`src/rtl/diff_rx.sv`:
```
// Pulse-width-coded line receiver: classifies each low run as SYNC/ZERO/ONE
// and assembles 26-bit frames framed by a leading and a trailing SYNC.
//   state | meaning
//   IDLE  | waiting for a leading SYNC
//   DATA  | shifting in the 26 data bits
//   TAIL  | all bits received, waiting for the trailing SYNC
module diff_rx #(
  parameter int DATA_PERIOD  = 20,
  parameter int ZERO_MAX_LOW = 7,
  parameter int ONE_MIN_LOW  = 13,
  parameter int LOW_MAX      = 19,
  parameter int HIGH_TIMEOUT = 40
) (
  input  logic        clk_in,
  input  logic        rst_in,
  input  logic        data_in,
  output logic [25:0] data_out,
  output logic        valid_out,
  output logic        error_out,
  output logic [1:0]  state_out
);

  localparam int LOW_SPAN = (DATA_PERIOD > LOW_MAX + 1) ? DATA_PERIOD : LOW_MAX + 1;
  localparam int LW = $clog2(LOW_SPAN + 1);
  localparam int HW = $clog2(HIGH_TIMEOUT + 1);

  localparam logic [LW-1:0] ZERO_MAX_C = LW'(ZERO_MAX_LOW);
  localparam logic [LW-1:0] ONE_MIN_C  = LW'(ONE_MIN_LOW);
  localparam logic [LW-1:0] LOW_MAX_C  = LW'(LOW_MAX);
  localparam logic [LW-1:0] LOW_SAT_C  = LW'(LOW_MAX + 1);
  localparam logic [HW-1:0] HIGH_SAT_C = HW'(HIGH_TIMEOUT);
  localparam logic [HW-1:0] HIGH_PRE_C = HW'(HIGH_TIMEOUT - 1);

  typedef enum logic [1:0] {
    IDLE = 2'd0,
    DATA = 2'd1,
    TAIL = 2'd2
  } state_t;

  typedef enum logic [2:0] {
    SYM_NONE,
    SYM_ZERO,
    SYM_ONE,
    SYM_SYNC,
    SYM_BAD
  } sym_t;

  logic [1:0]    sync_q;
  logic          prev_q;
  logic          line;
  logic          rise;
  logic [LW-1:0] low_cnt;
  logic [HW-1:0] high_cnt;
  sym_t          sym;
  logic          abort;

  state_t        state, state_n;
  logic [4:0]    bit_cnt, bit_cnt_n;
  logic [25:0]   shift_q, shift_n;
  logic [25:0]   data_n;
  logic          valid_n, error_n;

  // Flops preset to 1 so a line idling high produces no edge out of reset.
  always_ff @(posedge clk_in or posedge rst_in) begin
    if (rst_in) begin
      sync_q <= 2'b11;
      prev_q <= 1'b1;
    end else begin
      sync_q <= {sync_q[0], data_in};
      prev_q <= sync_q[1];
    end
  end

  assign line = sync_q[1];
  assign rise = line & ~prev_q;

  always_ff @(posedge clk_in or posedge rst_in) begin
    if (rst_in) begin
      low_cnt  <= '0;
      high_cnt <= '0;
    end else begin
      if (rise)
        low_cnt <= '0;
      else if (!line && low_cnt != LOW_SAT_C)
        low_cnt <= low_cnt + 1'b1;

      if (!line)
        high_cnt <= '0;
      else if (high_cnt != HIGH_SAT_C)
        high_cnt <= high_cnt + 1'b1;
    end
  end

  always_comb begin
    sym = SYM_NONE;
    if (rise) begin
      if (low_cnt == '0)
        sym = SYM_BAD;
      else if (low_cnt <= ZERO_MAX_C)
        sym = SYM_ZERO;
      else if (low_cnt < ONE_MIN_C)
        sym = SYM_SYNC;
      else if (low_cnt <= LOW_MAX_C)
        sym = SYM_ONE;
      else
        sym = SYM_BAD;
    end
  end

  // Fires on the edge where a counter reaches its limit, so the error
  // strobe coincides with the counter hitting LOW_MAX+1 / HIGH_TIMEOUT.
  assign abort = (!line && low_cnt == LOW_MAX_C) || (line && high_cnt == HIGH_PRE_C);

  always_ff @(posedge clk_in or posedge rst_in) begin
    if (rst_in) begin
      state     <= IDLE;
      bit_cnt   <= '0;
      shift_q   <= '0;
      data_out  <= '0;
      valid_out <= 1'b0;
      error_out <= 1'b0;
    end else begin
      state     <= state_n;
      bit_cnt   <= bit_cnt_n;
      shift_q   <= shift_n;
      data_out  <= data_n;
      valid_out <= valid_n;
      error_out <= error_n;
    end
  end

  always_comb begin
    state_n   = state;
    bit_cnt_n = bit_cnt;
    shift_n   = shift_q;
    data_n    = data_out;
    valid_n   = 1'b0;
    error_n   = 1'b0;
    case (state)
      IDLE: begin
        if (sym == SYM_SYNC) begin
          state_n   = DATA;
          bit_cnt_n = '0;
        end
      end
      DATA: begin
        if (abort) begin
          state_n = IDLE;
          error_n = 1'b1;
        end else if (sym == SYM_ZERO || sym == SYM_ONE) begin
          shift_n   = {shift_q[24:0], (sym == SYM_ONE)};
          bit_cnt_n = bit_cnt + 5'd1;
          if (bit_cnt == 5'd25)
            state_n = TAIL;
        end else if (sym == SYM_SYNC) begin
          // Unexpected SYNC restarts the frame as a fresh leading sync.
          error_n   = 1'b1;
          bit_cnt_n = '0;
        end
      end
      TAIL: begin
        if (abort) begin
          state_n = IDLE;
          error_n = 1'b1;
        end else if (sym == SYM_SYNC) begin
          data_n  = shift_q;
          valid_n = 1'b1;
          state_n = IDLE;
        end else if (sym != SYM_NONE) begin
          error_n = 1'b1;
          state_n = IDLE;
        end
      end
      default: state_n = IDLE;
    endcase
  end

  assign state_out = state;

endmodule

```
`config.mk`:
```
export PLATFORM = ihp-sg13g2
export DESIGN_NAME = diff_rx
export DESIGN_NICKNAME = d
export VERILOG_FILES = /design/src/rtl/diff_rx.sv
export SDC_FILE = /design/constraint.sdc
export NUM_CORES = 1
export LEC_CHECK = 0
export ABC_AREA = 1
export BUFFER_PORTS_ARGS = -buffer_cell sg13g2_buf_2
export CORE_ASPECT_RATIO = 1.2
export CORE_UTILIZATION = 45
export DETAILED_ROUTE_END_ITERATION = 12
export PLACE_DENSITY = 0.65
export SLEW_MARGIN = 20
export SYNTH_ARGS = -nofsm -noshare
export SYNTH_HDL_FRONTEND = slang
export SYNTH_SLANG_ARGS = --single-unit
```
`constraint.sdc`:
```
create_clock -name clk_in -period 2.71 [get_ports clk_in]
set_clock_uncertainty 0.05 [all_clocks]
set_input_delay 0.4065 -clock clk_in [delete_from_list [all_inputs] [get_ports clk_in]]
set_output_delay 0.4065 -clock clk_in [all_outputs]
set_load 0.005 [all_outputs]
```
==> reports/metrics.cfg, run 1 <==
[placement]
io_buffers = 32
hpwl_mm = 6.164
gp_routability_congestion = 0.4617
dpl_cell_area_um2 = 6223

[critical_path]
cp.required_ns = 2.86
cpMaxStageDelayCell = dfrbpq_1
endpoint_kind = flip-flop
path_buf_inv = 3
path_cells = nor2_2 > nand2_2 > nor2_2 > nand3_1 > nand2_2 > inv_2 > nand2_2 > buf_1 > buf_1 > nand2_2 > o21ai_1
critPathMostFrequentCell = nand2_2
critical-path-top-delay-family = simple AND/OR/NAND/NOR gates
critPathMaxFanout = 8
critPathKind = reg2reg
max_stage_delay_ns = 0.24
startpoint_type = flip-flop
arrival_ns = 1.79

[synth]
syn_inst = 335
yosysWarnings = 1
syn_nets = 338
yosysSeqAreaShare_pct = 60.16
syn_area_um2 = 6107
synth_cell_type_count = 21
syn_area_per_cell_um2 = 18.23
ys_seq_elements = 75

[grt]
antenna_found_initial = 0
grt_pass1_vias = 2331
overflow = 0
grt_max_degree = 17
groute.usage.overall_pct = 5.304
grt_pass1_wl_mm = 13.69

[drt]
drc = 0
first_pass_iters = 4
wire_per_inst_um = 20.27
vias_per_cell = 5.564
num_vias = 2248
ant_nets = 0
routed_wl_mm = 8.190
first_iter_violations = 136

[outcome]
violations = fanout limit
outcome = complete, but fails checks

[floorplanning]
rows = 33
die_area_um2 = 22980
start_util_pct = 46.15
die_w_um = 141.3
die_h_um = 162.6
num_tap_cells = 0
core-area_um2 = 13230
ios = 33

[power_and_ir_drop]
p_per_area_nw_per_um2 = 384.5
ir_drop_mv = 3.503
power_leakage_uw = 0.4422

[clock_network]
clkTransAtPathRegs_ns = 0.03
post_cts_resized = 0
numCtsBuffers = 17
root_buffer = buf_4
clkSinkCount = 75
cts_tree = done
clkLatencyLatePin_ns = 0.33
cts_buffer_depth = 2
cts_setup_buffers = 0
cts_htree_levels = 4
hold_buffers = 0

[timing]
rsz0062_at_grt = no
setup_viol = 0
setup_tns_ns = 0
final.min_clock_period_ns = 1.641
fin_crit_sh_pct = 60.56
drv_slew = 0
worstMarginPinSlew_ns = 0.2209
finalHoldViolations = 0
fmax_ghz = 0.6093
maxSlewHeadroom_pct = 91.19
drv_fanout = 1

[final_layout]
antenna_cells = 0
syn2layout_area_growth_pct = 8.764
drive_gt1_share_pct = 22.03
final_area_um2 = 6643
nNetsFinal = 404

[hold_path]
hp-class = in2reg

[flow_run]
max-cap-violations = 0

-- state kept, by name, indices dropped and copies added (netlist names) --
register / count
state_out: 2
high_cnt: 6
valid_out: 1
prev_q: 1
sync_q: 2
low_cnt: 5
bit_cnt: 5
data_out: 26
error_out: 1
shift_q: 26
-- layout by cell type, fill, tap and decap left out --
cell       n
dfrbpq_1  75
o21ai_1   60
nand2_1   52
inv_1     51
buf_2     32
nand2_2   30
buf_1     27
buf_8     16
nor2_1    13
a21oi_1   10
nor3_1     7
nand3_1    7
inv_2      5
nor2_2     4
nor2b_1    4
nand2b_1   2
mux2_1     2
a21o_1     2
nand4_1    1
nor3_2     1
or4_1      1
and4_1     1
buf_4      1
-- cells in the mapped netlist (all sizes together) --
library cell	instances	area [um2]
nand2	82	704.0
a21o	2	25.40
nor2	17	137.9
nor2b	4	36.29
inv	51	286.7
mux2	2	36.29
a21oi	10	90.72
nand2b	2	18.14
dfrbpq	75	3674
nor3	8	79.83
or4	1	14.52
nand4	1	10.89
o21ai	60	544.3
nand3	7	63.50
buf	12	370.1
and4	1	14.52
-- layout make-up --
class,count,area (um2)
fill,773,6590
sequential,75,3674
multi-input combinational,197,1776
timing repair buffer,59,486.3
clock buffer,17,391.9
inverter,51,286.7
clock inverter,5,27.22
-- final timing paths --
| check | from | slack [ns] | cells after the start | end |
|---|---|---|---|---|
| worst max-delay path | sync_q[1] | 1.07 | 11 | shift_q[12] |
| worst min-delay path | data_in | 0.13 | 2 | sync_q[0] |
| worst max register to register | sync_q[1] | 1.07 | 11 | shift_q[12] |
| worst min register to register | sync_q[0] | 0.15 | 0 | sync_q[1] |
| max in group asynchronous | rst_in | 1.63 | 5 | data_out[7] |
| min in group asynchronous | rst_in | 0.30 | 2 | data_out[1] |
-- through the flow --
step           instances  hold WS (ns)  power (uW)  setup WS [ns]  util (%)
2_1_floorplan        335        0.1336        1828         0.7412         -
3_3_place_gp         382        0.1343        1835          1.096     47.03
3_5_place_dp         382        0.1385        1837          1.090     47.03
4_1_cts              404        0.1135        2579          1.057     50.20
5_1_grt              404        0.1094        2655         0.8882     50.20
6_report             404        0.1298        2554          1.069     50.20
-- metal layers --
layer	up-vias	track usage, %	wire, um
Metal1	1263	-	-
Metal2	968	13.31	4646
Metal3	17	8.427	3475
Metal4	0	0	67
Metal5	-	0	0
-- worst reg2reg max path, delay by kind of cell, from the launching register on --
family	cells	stage delay, ns
buf+inv	3	0.47
compound gates	1	0.05
simple gates	7	0.70
flops	1	0.24
-- power by group --
| part | switching (uW) | total (uW) | internal, uW |
|---|---|---|---|
| Combinational | 131 | 195 | 64.4 |
| Sequential | 33.4 | 1630 | 1590 |
| Clock | 281 | 731 | 450 |
| Total | 446 | 2550 | 2110 |
-- cells by family (layout without fill, tap and decap cells) --
kind of cell,after synthesis,after routing,synth area share [%]
and+or+nand+nor,123,123,17.68
AOI/OAI and AO/OA,72,72,10.81
muxes,2,2,0.5942
DFF,75,75,60.16
buffers and inverters,63,132,10.75
Power figures use the tool's default switching activity.
==> run 2, diff against run 1 <==
PLACE_DENSITY = 0.68   (was 0.65)
clock period = 1.4 ns   (was 2.71 ns; I/O delays follow)
==> reports/metrics.cfg, run 2 (synthesis gave the netlist of run 1 again) <==
[floorplanning]
ios = 33  ; unchanged
num_tap_cells = 0  ; unchanged
start_util_pct = 46.15  ; unchanged
die_w_um = 141.3  ; unchanged
core-area_um2 = 13230  ; unchanged
rows = 33  ; unchanged
die_h_um = 162.6  ; unchanged
die_area_um2 = 22980  ; unchanged

[drt]
first_iter_violations = 66  ; -51%
ant_nets = 0  ; unchanged
first_pass_iters = 4  ; unchanged
dr_wl_metal3_mm = 3.394  ; -2.3%
drc = 0  ; unchanged
vias_per_cell = 5.570  ; +0.10%
wl_metal4_um = 121  ; +81%
wire_per_inst_um = 19.90  ; -1.8%
num_vias = 2306  ; +2.6%
routed_wl_mm = 8.239  ; +0.60%
route.layer.metal2.wl_mm = 4.723  ; +1.7%

[final_layout]
layout_commonest_cell = dfrbpq_1
final_cell_mix = 73 x dfrbpq_1, 60 x o21ai_1, 52 x nand2_1, 50 x inv_1, 44 x buf_2
syn2layout_area_growth_pct = 11.82
drive_gt1_share_pct = 26.81  ; +4.8 points
top_regs = data_out (26), shift_q (26), high_cnt (6)
antenna_cells = 0  ; unchanged
final_area_um2 = 6829  ; +2.8%
nNetsFinal = 414  ; +2.5%

[power_and_ir_drop]
power_uw = 4987  ; +95%
p_sw_share_pct = 17.53  ; +0.077 points
seqPwrFrac_pct = 63.2  ; -0.5 points
clkPwrFrac_pct = 28.5  ; about the same
ir_drop_mv = 5.849  ; +67%
switchingPower_uw = 874.1  ; +96%
power_leakage_uw = 0.4337  ; -1.9%
pwr-share-comb_pct = 8.3  ; +0.6 points
intPower_uw = 4113  ; +95%
p_per_area_nw_per_um2 = 730.3  ; +90%

[timing]
finalHoldViolations = 0  ; unchanged
fin_crit_sh_pct = 92.14  ; +32 points
timing.final.ws_setup_ns = 0.1100  ; -0.9587 ns
maxSlewHeadroom_pct = 91.21  ; about the same
final.min_clock_period_ns = 1.290  ; -0.3513 ns
drv_slew = 0  ; unchanged
drv_fanout = 1  ; unchanged
setup_viol = 0  ; unchanged
worstMarginPinSlew_ns = 0.2203  ; -0.0006022 ns
fmax_ghz = 0.7752  ; +27%
setup_tns_ns = 0  ; unchanged

[clock_network]
cts_tree = done
root_buffer = buf_4
cts_buffer_depth = 2  ; unchanged
clkLatencyLatePin_ns = 0.33  ; about the same
clkSinkCount = 75  ; unchanged
cts_htree_levels = 4  ; unchanged
clkTransAtPathRegs_ns = 0.03  ; about the same
numCtsBuffers = 17  ; unchanged

[grt]
grt_max_degree = 17  ; unchanged
antenna_found_initial = 0  ; unchanged
overflow = 0  ; unchanged
grt_pass1_vias = 2364  ; +1.4%
groute.usage.overall_pct = 5.322  ; +0.018 points
grt_pass1_wl_mm = 13.85  ; +1.2%

[placement]
hpwl_mm = 6.181  ; +0.28%
io_buffers = 32  ; unchanged
gp_routability_congestion = 0.4616  ; about the same
dpl_cell_area_um2 = 6356  ; +2.1%
post-place-ws_ns = 0.06738  ; -1.022 ns

[critical_path]
r2r-start = low_cnt[1]
cp.required_ns = 1.55  ; -1.31 ns
arrival_ns = 1.44  ; -0.35 ns
regToRegSetupSlack_ns = 0.11  ; -0.96 ns
reg2reg_to = shift_q[7]
endpoint_kind = flip-flop
r2r_cells = 11  ; unchanged
critPathKind = reg2reg
startpoint_type = flip-flop
critPathMaxFanout = 8  ; unchanged

[outcome]
violations = fanout limit
outcome = complete, but fails checks

[hold_path]
hp-class = in2async

[flow_run]
max-cap-violations = 0  ; unchanged

-- run 2: cell types whose count changed in the layout (fill, tap and decap cells not counted) --
cell / before / now
dfrbpq_2: 0 / 2
buf_1: 27 / 17
inv_2: 5 / 6
dlygate4sd3_1: 0 / 1
buf_8: 16 / 19
buf_2: 32 / 44
inv_1: 51 / 50
dfrbpq_1: 75 / 73
buf_4: 1 / 5
-- run 2: area by class of cell --
type / instances / area (um2)
clock buffers: 17 / 391.9
clock inverters: 5 / 27.22
fillers: 757 / 6403
inverters: 51 / 288.5
multi-input cells: 197 / 1776
flip-flops and latches: 75 / 3678
repair buffers: 69 / 667.7
-- run 2: power by group through the flow --
stage / logic, uW / clock network (uW) / registers (uW)
after floorplan: 367 / 0 / 3170
after global placement: 397 / 0 / 3180
after detailed placement: 404 / 0 / 3180
after CTS: 412 / 1460 / 3150
after global routing: 473 / 1540 / 3160
final: 413 / 1420 / 3150
-- run 2: timing repair --
item	CTS	global route
setup buffers	0	2
hold buffers	1	0
endpoints found under the setup margin	0	21
resized for setup	0	7
hold endpoints to repair	1	0
-- run 2: worst max-delay path by stage --
| stage | from | to | slack, ns | depth (start not counted) |
|---|---|---|---|---|
| floorplan | sync_q[1] | shift_q[10] | 0.27 | 11 |
| global route | low_cnt[0] | shift_q[7] | -0.001 | 11 |
| finish | low_cnt[1] | shift_q[7] | 0.11 | 11 |
| detailed placement | low_cnt[3] | shift_q[7] | 0.07 | 11 |
| global placement | sync_q[1] | shift_q[7] | 0.11 | 11 |
| CTS | low_cnt[3] | shift_q[7] | 0.06 | 11 |
-- run 2: critical path: stages, from the launching register on --
cell	delay [ns]
dfrbpq_1	0.19
nor2_2	0.10
nor2_1	0.06
nor2_2	0.07
nand3_1	0.16
nand2_2	0.09
inv_2	0.04
nand2_2	0.05
buf_4	0.12
buf_4	0.13
nand2_2	0.05
o21ai_1	0.04
-- run 2: through the flow --
step / utilization, % / hold slack, ns / std cells
2_1_floorplan: - / 0.1336 / 335
3_3_place_gp: 48.03 / 0.1352 / 389
3_5_place_dp: 48.03 / 0.1366 / 389
4_1_cts: 51.32 / 0.07318 / 412
5_1_grt: 51.61 / 0.06278 / 414
6_report: 51.61 / 0.07832 / 414
-- run 2: layer usage --
metal | vias up | part of all wire (%) | GRT usage (%)
Metal2 | 1001 | 57 | 13.69
Metal3 | 26 | 41 | 8.193
Metal4 | 0 | 1.5 | 0
Metal1 | 1279 | - | -
Metal5 | - | 0 | 0
==> run 3, diff against run 2 <==
ABC_AREA = 0   (was 1)
==> reports/metrics.cfg, run 3 <==
[clock_network]
numCtsBuffers = 17  ; unchanged
clkTransAtPathRegs_ns = 0.03  ; about the same
clkLatencyLatePin_ns = 0.33  ; about the same
cts_tree = done
clkSinkCount = 75  ; unchanged
cts_buffer_depth = 2  ; unchanged
root_buffer = buf_4
cts_htree_levels = 4  ; unchanged

[grt]
grt_max_degree = 17  ; unchanged
grt_pass1_wl_mm = 13.14  ; -5.1%
grt_pass1_vias = 2137  ; -9.6%
overflow = 0  ; unchanged
groute.usage.overall_pct = 5.311  ; -0.011 points
antenna_found_initial = 0  ; unchanged

[final_layout]
fin_cells = 329  ; -21%
final_area_um2 = 6762  ; -0.98%
drive_gt1_share_pct = 21.58  ; -5.2 points
antenna_cells = 0  ; unchanged
top_regs = data_out (26), shift_q (26), high_cnt (6)
final_cell_mix = 74 x dfrbpq_1, 51 x mux2_1, 39 x buf_2, 28 x buf_1, 21 x buf_8
syn2layout_area_growth_pct = 18.20
nNetsFinal = 329  ; -21%
layout_commonest_cell = dfrbpq_1

[floorplanning]
num_tap_cells = 0  ; unchanged
die_w_um = 137.9  ; -2.4%
die_h_um = 158.5  ; -2.5%
die_area_um2 = 21860  ; -4.9%
core-area_um2 = 12370  ; -6.5%
rows = 32  ; -3.0%
start_util_pct = 46.26  ; +0.10 points
ios = 33  ; unchanged

[timing]
drv_fanout = 1  ; unchanged
worst_hold_slack_ns = 0.1040  ; +0.02568 ns
setup_viol = 0  ; unchanged
final.min_clock_period_ns = 1.353  ; +0.06277 ns
drv_slew = 0  ; unchanged
timing.final.ws_setup_ns = 0.04727  ; -0.06277 ns
finalHoldViolations = 0  ; unchanged
maxSlewHeadroom_pct = 89.80  ; -1.4 points
fin_crit_sh_pct = 96.62  ; +4.5 points
fmax_ghz = 0.7392  ; -4.6%
worstMarginPinSlew_ns = 0.2557  ; +0.03541 ns
rsz0062_at_grt = yes

[synth]
ys_seq_elements = 75  ; unchanged
synth_mux_area_share_pct = 16.18  ; +16 points
synth_xor_area_share_pct = 1.776  ; +1.8 points
synth.top_cells.by_count = 75 x dfrbpq_1, 51 x mux2_1, 14 x o21ai_1, 12 x nor2_1, 11 x nand2_1
syn_area_um2 = 5721  ; -6.3%
synth_comb_area_leader = multiplexers
syn_inst = 240  ; -28%
synth_area_leader_cell = dfrbpq_1
yosysWarnings = 1  ; unchanged
synth.most_common_cell = dfrbpq_1
synth_area_leaders = dfrbpq_1 64%, mux2_1 16%, o21ai_1 2.2%, nor2_1 1.5%, nand2_1 1.4%
synthSimpleGateAreaFrac_pct = 10.82  ; -6.9 points
synth_cell_type_count = 27  ; +29%
syn_area_per_cell_um2 = 23.84  ; +31%
synth_compound_area_share_pct = 4.122  ; -6.7 points
yosys.area.top_type_share_pct = 64.22  ; +4.1 points
yosysSeqAreaShare_pct = 64.22  ; +4.1 points
synth_ff_type = dfrbpq_1
syn_nets = 243  ; -28%

[power_and_ir_drop]
ir_drop_mv = 7.937  ; +36%
p_per_area_nw_per_um2 = 686.5  ; -6.0%
power_leakage_uw = 0.3965  ; -8.6%

[placement]
dpl_cell_area_um2 = 6258  ; -1.5%
post-place-ws_ns = -0.04406  ; -0.1114 ns
gp_routability_congestion = 0.4870  ; +5.5%
hpwl_mm = 5.910  ; -4.4%
place_inst = 300  ; -23%
io_buffers = 32  ; unchanged

[drt]
first_iter_violations = 93  ; +41%
num_vias = 1959  ; -15%
first_pass_iters = 4  ; unchanged
vias_per_cell = 5.954  ; +6.9%
wire_per_inst_um = 24.11  ; +21%
ant_nets = 0  ; unchanged
drc = 0  ; unchanged
routed_wl_mm = 7.932  ; -3.7%

[critical_path]
regToRegSetupSlack_ns = 0.05  ; -0.06 ns
endpoint_kind = flip-flop
arrival_ns = 1.51  ; +0.07 ns
cp.required_ns = 1.56  ; about the same
r2r_cells = 6  ; -5
startpoint_type = flip-flop
critPathKind = reg2reg
critPathMaxFanout = 8  ; unchanged

[outcome]
violations = fanout limit
outcome = complete, but fails checks

[hold_path]
hp-class = in2async

[flow_run]
max-cap-violations = 0  ; unchanged

[run 3: cell types whose count changed in the layout (fill, tap and decap cells not counted), moves of 4 or more]
cell	before	now
buf_2	44	39
nand2_1	52	11
or2_1	0	6
nor2_2	4	0
buf_1	17	28
inv_2	6	1
nor3_1	7	1
nand2_2	30	0
mux2_1	2	51
nand2b_1	2	8
o21ai_1	60	14
inv_1	50	12
xnor2_1	0	5
[run 3: metrics by stage]
step           utilization [%]  power, uW  TNS (ns)
2_1_floorplan                -       3178         0
3_3_place_gp             50.60       3242   -0.6212
3_5_place_dp             50.60       3250   -0.4655
4_1_cts                  54.21       4673         0
5_1_grt                  54.68       4801  -0.03901
6_report                 54.68       4642         0
[run 3: final timing paths]
check                            from          end
max                        low_cnt[2]   shift_q[8]
min                            rst_in  shift_q[22]
max reg2reg                low_cnt[2]   shift_q[8]
min reg2reg                 sync_q[0]    sync_q[1]
max in group asynchronous      rst_in   shift_q[1]
min in group clk_in         sync_q[0]    sync_q[1]
[run 3: cell families (layout without fill, tap and decap cells)]
group,after synthesis,after routing
flip-flops,75,75
AND/OR/NAND/NOR,66,66
multiplexers,51,51
AO/OA/AOI/OAI,25,25
buffers and inverters,16,105
XOR/XNOR,7,7
[run 3: cell type report]
class / count / area (um2)
Clock buffer: 17 / 391.9
Clock inverter: 5 / 27.22
Fill cell: 632 / 5605
Inverter: 8 / 45.36
Multi-Input combinational cell: 149 / 1901
Sequential cell: 75 / 3676
Timing Repair Buffer: 75 / 720.3
[run 3: power by group]
part | internal, uW | switching (uW) | total [uW]
clock | 870 | 541 | 1410
combinational | 109 | 116 | 225
sequential | 2970 | 36.7 | 3010
[run 3: routing by layer]
layer | global-route usage [%] | part of all wire, % | routed length (um)
Metal5 | 0 | 0 | 0
Metal2 | 13.38 | 54 | 4290
Metal4 | 0 | 0.98 | 78
Metal3 | 8.442 | 45 | 3563
[run 3: critical path, cell delays in order (launching register included)]
cell	delay, ns
dfrbpq_2	0.22
mux2_1	0.18
nand3b_1	0.14
or4_2	0.32
buf_2	0.11
buf_8	0.08
mux2_1	0.13
[run 3: repair_timing]
item                       in CTS  in global routing
hold endpoints to repair        1                  0
hold buffers                    1                  0
resized for setup               1                  5
pin swaps                       0                  1
cloned                          0                  0
setup buffers                   0                  6
setup endpoints to repair      15                 38
